**src/rtl/constants_pkg.sv**
```systemverilog
// Shared datapath definitions: the ALU/register-file operation codes
// understood by the datapath that instr_sequencer drives.
package constants_pkg;

  typedef enum logic [1:0] {
    REG_READ  = 2'd0,
    REG_WRITE = 2'd1,
    ADD       = 2'd2,
    SUB       = 2'd3
  } ALUOp;

endpackage

```
**src/rtl/instr_sequencer_if.sv**
```systemverilog
// Instruction-memory fetch port: registered request/address from the
// sequencer, acknowledge with same-cycle instruction data from memory.
interface instr_sequencer_if #(
  parameter int DATA_BITS = 8
);
  logic                 req;
  logic [DATA_BITS-1:0] addr;
  logic                 ack;
  logic [15:0]          data;

  modport master (output req, output addr, input ack, input data);
  modport slave  (input req, input addr, output ack, output data);
endinterface

```
**src/rtl/instr_sequencer.sv**
```systemverilog
// Fetch/decode/issue control stage for the register-file/ALU datapath.
// Optional feature: define SEQ_JUMP_EN to enable the JMP (0x5) instruction.
module instr_sequencer
  import constants_pkg::*;
#(
  parameter int ADDR_BITS   = 3,
  parameter int DATA_BITS   = 8,
  parameter int EXEC_CYCLES = 2
) (
  input  logic                 clk,
  input  logic                 reset,
  input  logic                 run,
  instr_sequencer_if.master    imem,
  output ALUOp                 op,
  output logic [ADDR_BITS-1:0] addr_a,
  output logic [ADDR_BITS-1:0] addr_b,
  output logic [ADDR_BITS-1:0] addr_r,
  output logic [DATA_BITS-1:0] data_in,
  input  logic [DATA_BITS-1:0] rd_data,
  output logic [DATA_BITS-1:0] read_data,
  output logic                 read_valid,
  output logic [DATA_BITS-1:0] pc,
  output logic                 halted,
  output logic                 illegal
);

  typedef enum logic [2:0] {
    S_IDLE   = 3'd0,
    S_FETCH  = 3'd1,
    S_DECODE = 3'd2,
    S_EXEC   = 3'd3,
    S_HALTED = 3'd4
  } state_t;

  localparam logic [3:0] OPC_NOP   = 4'h0;
  localparam logic [3:0] OPC_LOADI = 4'h1;
  localparam logic [3:0] OPC_ADD   = 4'h2;
  localparam logic [3:0] OPC_SUB   = 4'h3;
  localparam logic [3:0] OPC_READ  = 4'h4;
  localparam logic [3:0] OPC_JMP   = 4'h5;
  localparam logic [3:0] OPC_HALT  = 4'hF;
  localparam logic [1:0] EXEC_LAST = 2'(EXEC_CYCLES - 1);

  state_t               state_q, state_d;
  logic [DATA_BITS-1:0] pc_q, pc_d;
  logic [15:0]          ir_q, ir_d;
  logic                 req_q, req_d;
  logic [1:0]           cnt_q, cnt_d;
  ALUOp                 op_q, op_d;
  logic [ADDR_BITS-1:0] addr_a_q, addr_a_d, addr_b_q, addr_b_d, addr_r_q, addr_r_d;
  logic [DATA_BITS-1:0] data_in_q, data_in_d;
  logic [DATA_BITS-1:0] read_data_q, read_data_d;
  logic                 read_valid_q, read_valid_d;
  logic                 halted_q, halted_d;
  logic                 illegal_q, illegal_d;
  logic                 boundary_s;

  logic [3:0]           opcode_s;
  logic [ADDR_BITS-1:0] rd_s, ra_s, rb_s;
  logic [DATA_BITS-1:0] imm_s;

  assign opcode_s = ir_q[15:12];
  assign rd_s     = ADDR_BITS'(ir_q[11:9]);
  assign ra_s     = ADDR_BITS'(ir_q[8:6]);
  assign rb_s     = ADDR_BITS'(ir_q[5:3]);
  assign imm_s    = DATA_BITS'(ir_q[7:0]);

  // Next-state, fetch handshake and datapath drive; idle drive is the default.
  always_comb begin
    state_d      = state_q;
    pc_d         = pc_q;
    ir_d         = ir_q;
    req_d        = 1'b0;
    cnt_d        = cnt_q;
    op_d         = REG_READ;
    addr_a_d     = '0;
    addr_b_d     = '0;
    addr_r_d     = '0;
    data_in_d    = '0;
    read_data_d  = read_data_q;
    read_valid_d = 1'b0;
    halted_d     = halted_q;
    illegal_d    = illegal_q;
    boundary_s   = 1'b0;

    case (state_q)
      S_IDLE: begin
        if (run) begin
          state_d = S_FETCH;
          req_d   = 1'b1;
        end else begin
          state_d = S_IDLE;
        end
      end
      S_FETCH: begin
        if (req_q && imem.ack) begin
          ir_d    = imem.data;
          state_d = S_DECODE;
        end else begin
          req_d = 1'b1;
        end
      end
      S_DECODE: begin
        pc_d  = pc_q + DATA_BITS'(1'b1);
        cnt_d = 2'd0;
        case (opcode_s)
          OPC_NOP: boundary_s = 1'b1;
          OPC_LOADI: begin
            state_d   = S_EXEC;
            op_d      = REG_WRITE;
            addr_a_d  = rd_s;
            data_in_d = imm_s;
          end
          OPC_ADD, OPC_SUB: begin
            state_d  = S_EXEC;
            op_d     = (opcode_s == OPC_ADD) ? ADD : SUB;
            addr_a_d = ra_s;
            addr_b_d = rb_s;
            addr_r_d = rd_s;
          end
          OPC_READ: begin
            state_d  = S_EXEC;
            op_d     = REG_READ;
            addr_a_d = ra_s;
          end
`ifdef SEQ_JUMP_EN
          OPC_JMP: begin
            pc_d       = imm_s;
            boundary_s = 1'b1;
          end
`endif
          OPC_HALT: begin
            state_d  = S_HALTED;
            halted_d = 1'b1;
          end
          default: begin
            illegal_d  = 1'b1;
            boundary_s = 1'b1;
          end
        endcase
      end
      S_EXEC: begin
        if (cnt_q == EXEC_LAST) begin
          // Only READ issues REG_READ inside EXEC, so op_q identifies it here.
          boundary_s = 1'b1;
          if (op_q == REG_READ) begin
            read_data_d  = rd_data;
            read_valid_d = 1'b1;
          end else begin
            read_valid_d = 1'b0;
          end
        end else begin
          cnt_d     = cnt_q + 2'd1;
          op_d      = op_q;
          addr_a_d  = addr_a_q;
          addr_b_d  = addr_b_q;
          addr_r_d  = addr_r_q;
          data_in_d = data_in_q;
        end
      end
      S_HALTED: state_d = S_HALTED;
      default:  state_d = S_IDLE;
    endcase

    // Instruction boundary: continue fetching or park in IDLE.
    state_d = boundary_s ? (run ? S_FETCH : S_IDLE) : state_d;
    req_d   = boundary_s ? run : req_d;
  end

  // State and output registers.
  always_ff @(posedge clk or negedge reset) begin
    if (!reset) begin
      state_q      <= S_IDLE;
      pc_q         <= '0;
      ir_q         <= 16'h0000;
      req_q        <= 1'b0;
      cnt_q        <= 2'd0;
      op_q         <= REG_READ;
      addr_a_q     <= '0;
      addr_b_q     <= '0;
      addr_r_q     <= '0;
      data_in_q    <= '0;
      read_data_q  <= '0;
      read_valid_q <= 1'b0;
      halted_q     <= 1'b0;
      illegal_q    <= 1'b0;
    end else begin
      state_q      <= state_d;
      pc_q         <= pc_d;
      ir_q         <= ir_d;
      req_q        <= req_d;
      cnt_q        <= cnt_d;
      op_q         <= op_d;
      addr_a_q     <= addr_a_d;
      addr_b_q     <= addr_b_d;
      addr_r_q     <= addr_r_d;
      data_in_q    <= data_in_d;
      read_data_q  <= read_data_d;
      read_valid_q <= read_valid_d;
      halted_q     <= halted_d;
      illegal_q    <= illegal_d;
    end
  end

  assign imem.req   = req_q;
  assign imem.addr  = pc_q;
  assign op         = op_q;
  assign addr_a     = addr_a_q;
  assign addr_b     = addr_b_q;
  assign addr_r     = addr_r_q;
  assign data_in    = data_in_q;
  assign read_data  = read_data_q;
  assign read_valid = read_valid_q;
  assign pc         = pc_q;
  assign halted     = halted_q;
  assign illegal    = illegal_q;

endmodule

```
**src/flat_wrapper.sv**
```systemverilog
// flat-port wrapper written by rule: the top's interface ports become plain ports
module instr_sequencer_flat import constants_pkg::*;
#(
  parameter int ADDR_BITS   = 3,
  parameter int DATA_BITS   = 8,
  parameter int EXEC_CYCLES = 2
)
  (clk, reset, run, op, addr_a, addr_b, addr_r, data_in, rd_data, read_data, read_valid, pc, halted, illegal, imem_req, imem_addr, imem_ack, imem_data);
  instr_sequencer_if #(.DATA_BITS(DATA_BITS)) imem_i ();
  input  logic clk;
  input  logic reset;
  input  logic run;
  output ALUOp op;
  output logic [ADDR_BITS-1:0] addr_a;
  output logic [ADDR_BITS-1:0] addr_b;
  output logic [ADDR_BITS-1:0] addr_r;
  output logic [DATA_BITS-1:0] data_in;
  input  logic [DATA_BITS-1:0] rd_data;
  output logic [DATA_BITS-1:0] read_data;
  output logic read_valid;
  output logic [DATA_BITS-1:0] pc;
  output logic halted;
  output logic illegal;
  output wire logic [$bits(imem_i.req)-1:0] imem_req;
  output wire logic [$bits(imem_i.addr)-1:0] imem_addr;
  input wire logic [$bits(imem_i.ack)-1:0] imem_ack;
  input wire logic [$bits(imem_i.data)-1:0] imem_data;
  assign imem_req = imem_i.req;
  assign imem_addr = imem_i.addr;
  assign imem_i.ack = imem_ack;
  assign imem_i.data = imem_data;
  instr_sequencer #(.ADDR_BITS(ADDR_BITS), .DATA_BITS(DATA_BITS), .EXEC_CYCLES(EXEC_CYCLES)) u_core (.clk(clk), .reset(reset), .run(run), .imem(imem_i), .op(op), .addr_a(addr_a), .addr_b(addr_b), .addr_r(addr_r), .data_in(data_in), .rd_data(rd_data), .read_data(read_data), .read_valid(read_valid), .pc(pc), .halted(halted), .illegal(illegal));
endmodule
```
**config.mk**
```make
export PLATFORM = ihp-sg13g2
export DESIGN_NAME = instr_sequencer_flat
export DESIGN_NICKNAME = d
export VERILOG_FILES = /design/src/rtl/constants_pkg.sv /design/src/rtl/instr_sequencer_if.sv /design/src/rtl/instr_sequencer.sv /design/src/flat_wrapper.sv
export SDC_FILE = /design/constraint.sdc
export NUM_CORES = 1
export LEC_CHECK = 0
export BUFFER_PORTS_ARGS = -buffer_cell sg13g2_buf_2
export CORE_MARGIN = 20
export CORE_UTILIZATION = 30
export DETAILED_ROUTE_END_ITERATION = 10
export GPL_ROUTABILITY_DRIVEN = 0
export PLACE_DENSITY = 0.51
export SYNTH_ARGS = -nofsm -noshare
export SYNTH_HDL_FRONTEND = slang
export SYNTH_SLANG_ARGS = --single-unit
```
**constraint.sdc**
```tcl
create_clock -name clk -period 1.3 [get_ports clk]
set_input_delay 0.065 -clock clk [delete_from_list [all_inputs] [get_ports clk]]
set_output_delay 0.065 -clock clk [all_outputs]
set_load 0.005 [all_outputs]
```
==> results of run 1 <==
## cell usage in the layout, fill, tap and decap left out, drive strengths merged
cell type and instances:
xnor2 5, nor3 6, a22oi 6, mux2 19, dfrbpq 60, nand2b 5
a21oi 4, nand2 26, and2 2, inv 21, nand3 13, a21o 3
nor2 6, dlygate4sd3 25, and4 2, or2 1, nor4 2, a221oi 1
o21ai 21, nor2b 4, buf 114, and3 1, xor2 3
## worst min-delay path by stage
stage	depth (start not counted)	slack [ps]	start	endpoint
5_1_grt	4	50	imem_ack	u_core.imem.req$_DFF_PN0_
2_1_floorplan	0	160	reset	u_core.addr_a[0]$_DFFE_PN0P_
3_3_place_gp	3	230	imem_data[3]	u_core.ir_q[3]$_DFFE_PN0P_
6_report	4	20	imem_ack	u_core.imem.req$_DFF_PN0_
3_5_place_dp	3	230	imem_data[4]	u_core.ir_q[4]$_DFFE_PN0P_
4_1_cts	4	20	imem_ack	u_core.imem.req$_DFF_PN0_
## cell usage after synthesis (2+ instances only)
| cell | n |
|---|---|
| mux2_1 | 18 |
| a21o_1 | 3 |
| nand2b_1 | 4 |
| nand3_1 | 13 |
| xnor2_1 | 5 |
| nand2_1 | 25 |
| and2_1 | 2 |
| buf_1 | 8 |
| a22oi_1 | 6 |
| buf_4 | 4 |
| nor2b_1 | 3 |
| nor4_2 | 2 |
| nor2_1 | 5 |
| buf_8 | 3 |
| dfrbpq_1 | 60 |
| nor3_1 | 5 |
| o21ai_1 | 21 |
| xor2_1 | 3 |
| a21oi_1 | 4 |
| inv_1 | 16 |
## sequential cells by signal, indices dropped and copies added (netlist names)
| name | cells |
|---|---|
| u_core.read_data | 8 |
| u_core.state_q | 3 |
| u_core.imem.req | 1 |
| u_core.halted | 1 |
| u_core.data_in | 8 |
| u_core.ir_q | 16 |
| u_core.addr_r | 3 |
| u_core.illegal | 1 |
| u_core.addr_b | 3 |
| u_core.imem.addr | 8 |
| u_core.cnt_q | 2 |
| u_core.addr_a | 3 |
| u_core.op | 2 |
| u_core.read_valid | 1 |
## layout make-up
type	count	area, sq um	area share
clock buffers	17	392	0.0630
inverters	17	94.3	0.0152
repair buffers	122	1340	0.215
clock inverters	4	21.8	0.00350
multi-input cells	130	1430	0.230
flip-flops and latches	60	2940	0.473
## report_power, final
part / internal (mW) / switching [mW]
registers: 3.24 / 0.247
logic: 0.686 / 0.529
clock network: 0.935 / 0.522
total: 4.86 / 1.30
## metal layers
metal / part of all wire / wire (um)
Metal4: 0.0016 / 15
Metal2: 0.52 / 4760
Metal3: 0.48 / 4420
Metal5: 0 / 0
## logic make-up after synthesis
group / synth area share
XOR/XNOR: 0.0249
flip-flops: 0.631
AO/OA/AOI/OAI: 0.0739
multiplexers: 0.0744
buffers and inverters: 0.0623
AND/OR/NAND/NOR: 0.134
## worst reg2reg max path, stage delays in order, from the launching register on
cell      delay [ps]
dfrbpq_1         210
nand2b_2         130
nor3_2           110
and2_1           230
buf_2            150
mux2_1           160
## per-stage QoR
step	worst slack (ps)	power, mW	hold WS [ps]
2_1_floorplan	380	4.23	161
4_1_cts	163	6.23	21.1
3_5_place_dp	182	4.71	227
6_report	182	6.16	24.0
5_1_grt	62.0	6.46	45.7
3_3_place_gp	183	4.70	225
## what timing repair did
item                                   4_1_cts  5_1_grt
endpoints found under the hold margin       26        0
setup buffers                                0        0
hold buffers                                25        0
==> results.json, run 1 <==
{
  "cts_buffer_depth": 2,
  "ios": 75,
  "grt_pass1_vias": 2112,
  "cap_violations": 0,
  "final-hold-violation-count": 0,
  "cts-buffers-inserted": 17,
  "dp_cells": 304,
  "cp.required_ps": 1510,
  "crit_end": "u_core.read_data[4]$_DFFE_PN0P_",
  "drt-pass1-iter-count": 4,
  "slowest_delay_ps": 230,
  "dieArea_sq_um": 27100,
  "hp-class": "in -> reg",
  "ir_drop_mv": 6.21,
  "crit_family": "simple AND/OR/NAND/NOR gates",
  "n_tap_cell": 0,
  "n_fill_cell": 915,
  "top_usage_layer": "Metal2",
  "grt_start_max_net_pins": 17,
  "synthesis.nets": 251,
  "finalSetupViolCount": 0,
  "synthTopCellsByArea": "dfrbpq_1 (63%), mux2_1 (7.0%), o21ai_1 (4.1%), nand2_1 (3.9%), nand3_1 (2.5%)",
  "antenna_found_initial": 0,
  "worstPathMaxFanout": 7,
  "synth_top_area_cell": "dfrbpq_1",
  "grt_util_metal2": 0.115,
  "dieHeight_um": 165,
  "wl_mm": 9.19,
  "dp_hpwl_mm": 7.04,
  "core_area_sq_um": 15000,
  "gr-usage-metal4": 0,
  "crit_arrival_ps": 1330,
  "critPathBufInv": 1,
  "max_slew_margin": 0.901,
  "grt_pass1_wl_mm": 14.0,
  "status": "finished with violations",
  "final_core_util": 0.413,
  "rsz0062_at_grt": "no",
  "overflow": 0,
  "r2r_cells": 5,
  "via_per_inst": 5.44,
  "start_kind": "flop",
  "fin_worst_skew_ps": 6.38,
  "clk_pin_slew_ps": 30,
  "netlist_area_sq_um": 4660,
  "diodes": 0,
  "syn2layout_area_growth_pct": 33.4,
  "path_cells": "nand2b_2 -> nor3_2 -> and2_1 -> buf_2 -> mux2_1",
  "vias": 1903,
  "h-tree-depth": 4,
  "clock-root-buffer": "buf_4",
  "ys_seq_elements": 60,
  "worstMarginPinSlew_ps": 247,
  "ys_seq_area_frac": 0.631,
  "startpoint": "u_core.state_q[2]$_DFFE_PN0P_",
  "syn-instance-count": 223,
  "io_buffer_count": 74,
  "design_area_sq_um": 6220,
  "finalCritPeriodShare": 0.860,
  "post-route-min-period_ps": 1120,
  "grt_use_total": 0.0486,
  "ant_nets": 0,
  "worstSetupPathDepth": 5,
  "avgSynthCellArea_sq_um": 20.9,
  "start_util": 0.310,
  "cts.repair.resized": 0,
  "netlist.area_leader.share": 0.631,
  "max_freq_mhz": 894,
  "drtIter0Drc": 55,
  "detailed_place.area_sq_um": 5400,
  "crit_type": "reg -> reg",
  "power_density_nw_per_um2": 990,
  "cts.sinks": 60,
  "regToRegSetupSlack_ps": 180,
  "yosysWarnings": 1,
  "die_w_um": 165,
  "r2r-start": "u_core.state_q[2]$_DFFE_PN0P_",
  "synth-main-ff-cell": "dfrbpq_1",
  "fin_nets": 376,
  "clk_latency_ps": 330,
  "cts_tree": "built",
  "drive_gt1_frac": 0.311,
  "drc": 0,
  "slowest_stage": "and2_1",
  "wire_per_inst_um": 26.3,
  "core.rowCount": 32,
  "leakage_nw": 597,
  "globalRoutemetal3Util": 0.0827,
  "violations": "max-fanout violations",
  "netlist-cell-type-count": 33,
  "fin_cells": 350,
  "critPathCaptureType": "flop",
  "maxSlewViolCount": 0,
  "drv_fanout": 1,
  "timing.rr.end": "u_core.read_data[4]$_DFFE_PN0P_",
  "timing.setup.tns_ps": 0
}
No activity file was read; power rests on OpenSTA's default activity.
==> inputs of run 2 (changes only) <==
--- a/config.mk
+++ b/config.mk
@@ -5,9 +5,10 @@
 export SDC_FILE = /design/constraint.sdc
 export NUM_CORES = 1
 export LEC_CHECK = 0
-export BUFFER_PORTS_ARGS = -buffer_cell sg13g2_buf_2
+export BUFFER_PORTS_ARGS = -buffer_cell sg13g2_buf_4
 export CORE_MARGIN = 20
 export CORE_UTILIZATION = 30
+export CTS_BUF_LIST = sg13g2_buf_4
 export DETAILED_ROUTE_END_ITERATION = 10
 export GPL_ROUTABILITY_DRIVEN = 0
 export PLACE_DENSITY = 0.51
==> results.json, run 2 (same netlist as run 1, synthesis figures left out) <==
{
  "slowest_stage": "dfrbpq_1",
  "syn2layout_area_growth_pct": 37.8,
  "ff_latch_area_sq_um": 2940,
  "drc": 0,
  "dp_hpwl_mm": 6.97,
  "slowest_delay_ps": 210,
  "drt-pass1-iter-count": 4,
  "cts.sinks": 60,
  "start_kind": "flop",
  "max_slew_margin": 0.906,
  "vias": 1904,
  "fin_cells": 347,
  "status": "finished with violations",
  "antenna_found_initial": 0,
  "ios": 75,
  "post-route-min-period_ps": 1180,
  "wl_mm": 8.97,
  "grt_start_max_net_pins": 17,
  "grt_use_total": 0.0481,
  "leakage_nw": 587,
  "ant_nets": 0,
  "rsz0062_at_grt": "no",
  "grt_pass1_wl_mm": 14.0,
  "largest_reg_flops": 16,
  "clock-root-buffer": "buf_4",
  "dp_cells": 300,
  "whs_ps": 80.8,
  "cts-buffers-inserted": 17,
  "cts_tree": "built",
  "final_cell_mix": "buf_4 (93), dfrbpq_1 (60), dlygate4sd3_1 (26)",
  "overflow": 0,
  "multiInputGateArea_sq_um": 1430,
  "ir_drop_mv": 8.93,
  "dieArea_sq_um": 27100,
  "timing.setup.tns_ps": 0,
  "worstMarginPinSlew_ps": 235,
  "regMostFlops": "u_core.ir_q",
  "fin_nets": 373,
  "crit_arrival_ps": 1330,
  "worstPathMaxFanout": 7,
  "hp-class": "in -> reg",
  "n_tap_cell": 0,
  "io_buffer_count": 74,
  "finalSetupViolCount": 0,
  "grt_pass1_vias": 2149,
  "drv_fanout": 1,
  "die_w_um": 165,
  "dieHeight_um": 165,
  "critPathCaptureType": "flop",
  "wire_per_inst_um": 25.9,
  "cap_violations": 0,
  "core.rowCount": 32,
  "clk_pin_slew_ps": 40,
  "clk_latency_ps": 280,
  "core_area_sq_um": 15000,
  "via_per_inst": 5.49,
  "final_common_cell": "buf_4",
  "maxSlewViolCount": 0,
  "max_freq_mhz": 850,
  "final-hold-violation-count": 0,
  "crit_type": "reg -> reg",
  "cp.required_ps": 1460,
  "finalCritPeriodShare": 0.906,
  "h-tree-depth": 4,
  "drive_gt1_frac": 0.314,
  "n_fill_cell": 908,
  "drtIter0Drc": 74,
  "setup_slack_ps": 123,
  "path_cells": "nand2b_2 -> nor3_2 -> and2_1 -> buf_4 -> mux2_1",
  "power_mw": 5.72,
  "final_core_util": 0.427,
  "design_area_sq_um": 6420,
  "cts_buffer_depth": 2,
  "power_density_nw_per_um2": 890,
  "fin_worst_skew_ps": 3.85,
  "detailed_place.area_sq_um": 5730,
  "pre_cts_ws_ps": 84.9,
  "diodes": 0,
  "start_util": 0.310,
  "violations": "max-fanout violations"
}
## run 2: cell count changes in the layout (fill, tap and decap cells not counted)
cell / before / now
dlygate4sd3_1: 25 / 26
buf_4: 2 / 93
buf_2: 76 / 4
buf_8: 21 / 2
buf_1: 15 / 11
## run 2: timing repair
| action | in CTS | in global routing |
|---|---|---|
| setup buffers | 0 | 0 |
| setup endpoints to repair | 0 | 6 |
| hold buffers | 26 | 0 |
| hold endpoints to repair | 29 | 0 |
| resized for setup | 0 | 2 |
## run 2: report_power, final
| part | total (mW) | internal (mW) | switching, mW |
|---|---|---|---|
| Clock | 0.908 | 0.483 | 0.425 |
| Sequential | 3.51 | 3.24 | 0.271 |
| Combinational | 1.31 | 0.793 | 0.513 |
| Total | 5.72 | 4.51 | 1.21 |
## run 2: area by class of cell
cell class,count,share of cell area
Clock buffer,17,0.0384
Sequential cell,60,0.457
Clock inverter,4,0.00339
Multi-Input combinational cell,130,0.223
Timing Repair Buffer,119,0.263
Inverter,17,0.0147
## run 2: worst paths after layout
check	cells past startpoint	endpoint	start	slack, ps
max in group asynchronous	4	u_core.addr_a[2]$_DFFE_PN0P_	reset	430
hold / removal	4	u_core.imem.req$_DFF_PN0_	imem_ack	80
setup / recovery	5	u_core.read_data[0]$_DFFE_PN0P_	u_core.state_q[2]$_DFFE_PN0P_	120
min in group asynchronous	2	u_core.ir_q[4]$_DFFE_PN0P_	reset	350
hold reg to reg	1	u_core.cnt_q[1]$_DFFE_PN0P_	u_core.cnt_q[1]$_DFFE_PN0P_	290
setup reg to reg	5	u_core.read_data[0]$_DFFE_PN0P_	u_core.state_q[2]$_DFFE_PN0P_	120
## run 2: critical path: cells and delay by family (launching register included)
kind / cells / cell delay [ps]
muxes: 1 / 170
DFF: 1 / 210
and+or+nand+nor: 3 / 520
buffers and inverters: 1 / 150
## run 2: metal layers
layer / up-vias / global-route usage / wire (um)
Metal1: 1043 / - / -
Metal2: 845 / 0.109 / 4530
Metal3: 16 / 0.0856 / 4410
Metal4: 0 / 0 / 38
Metal5: - / 0 / 0
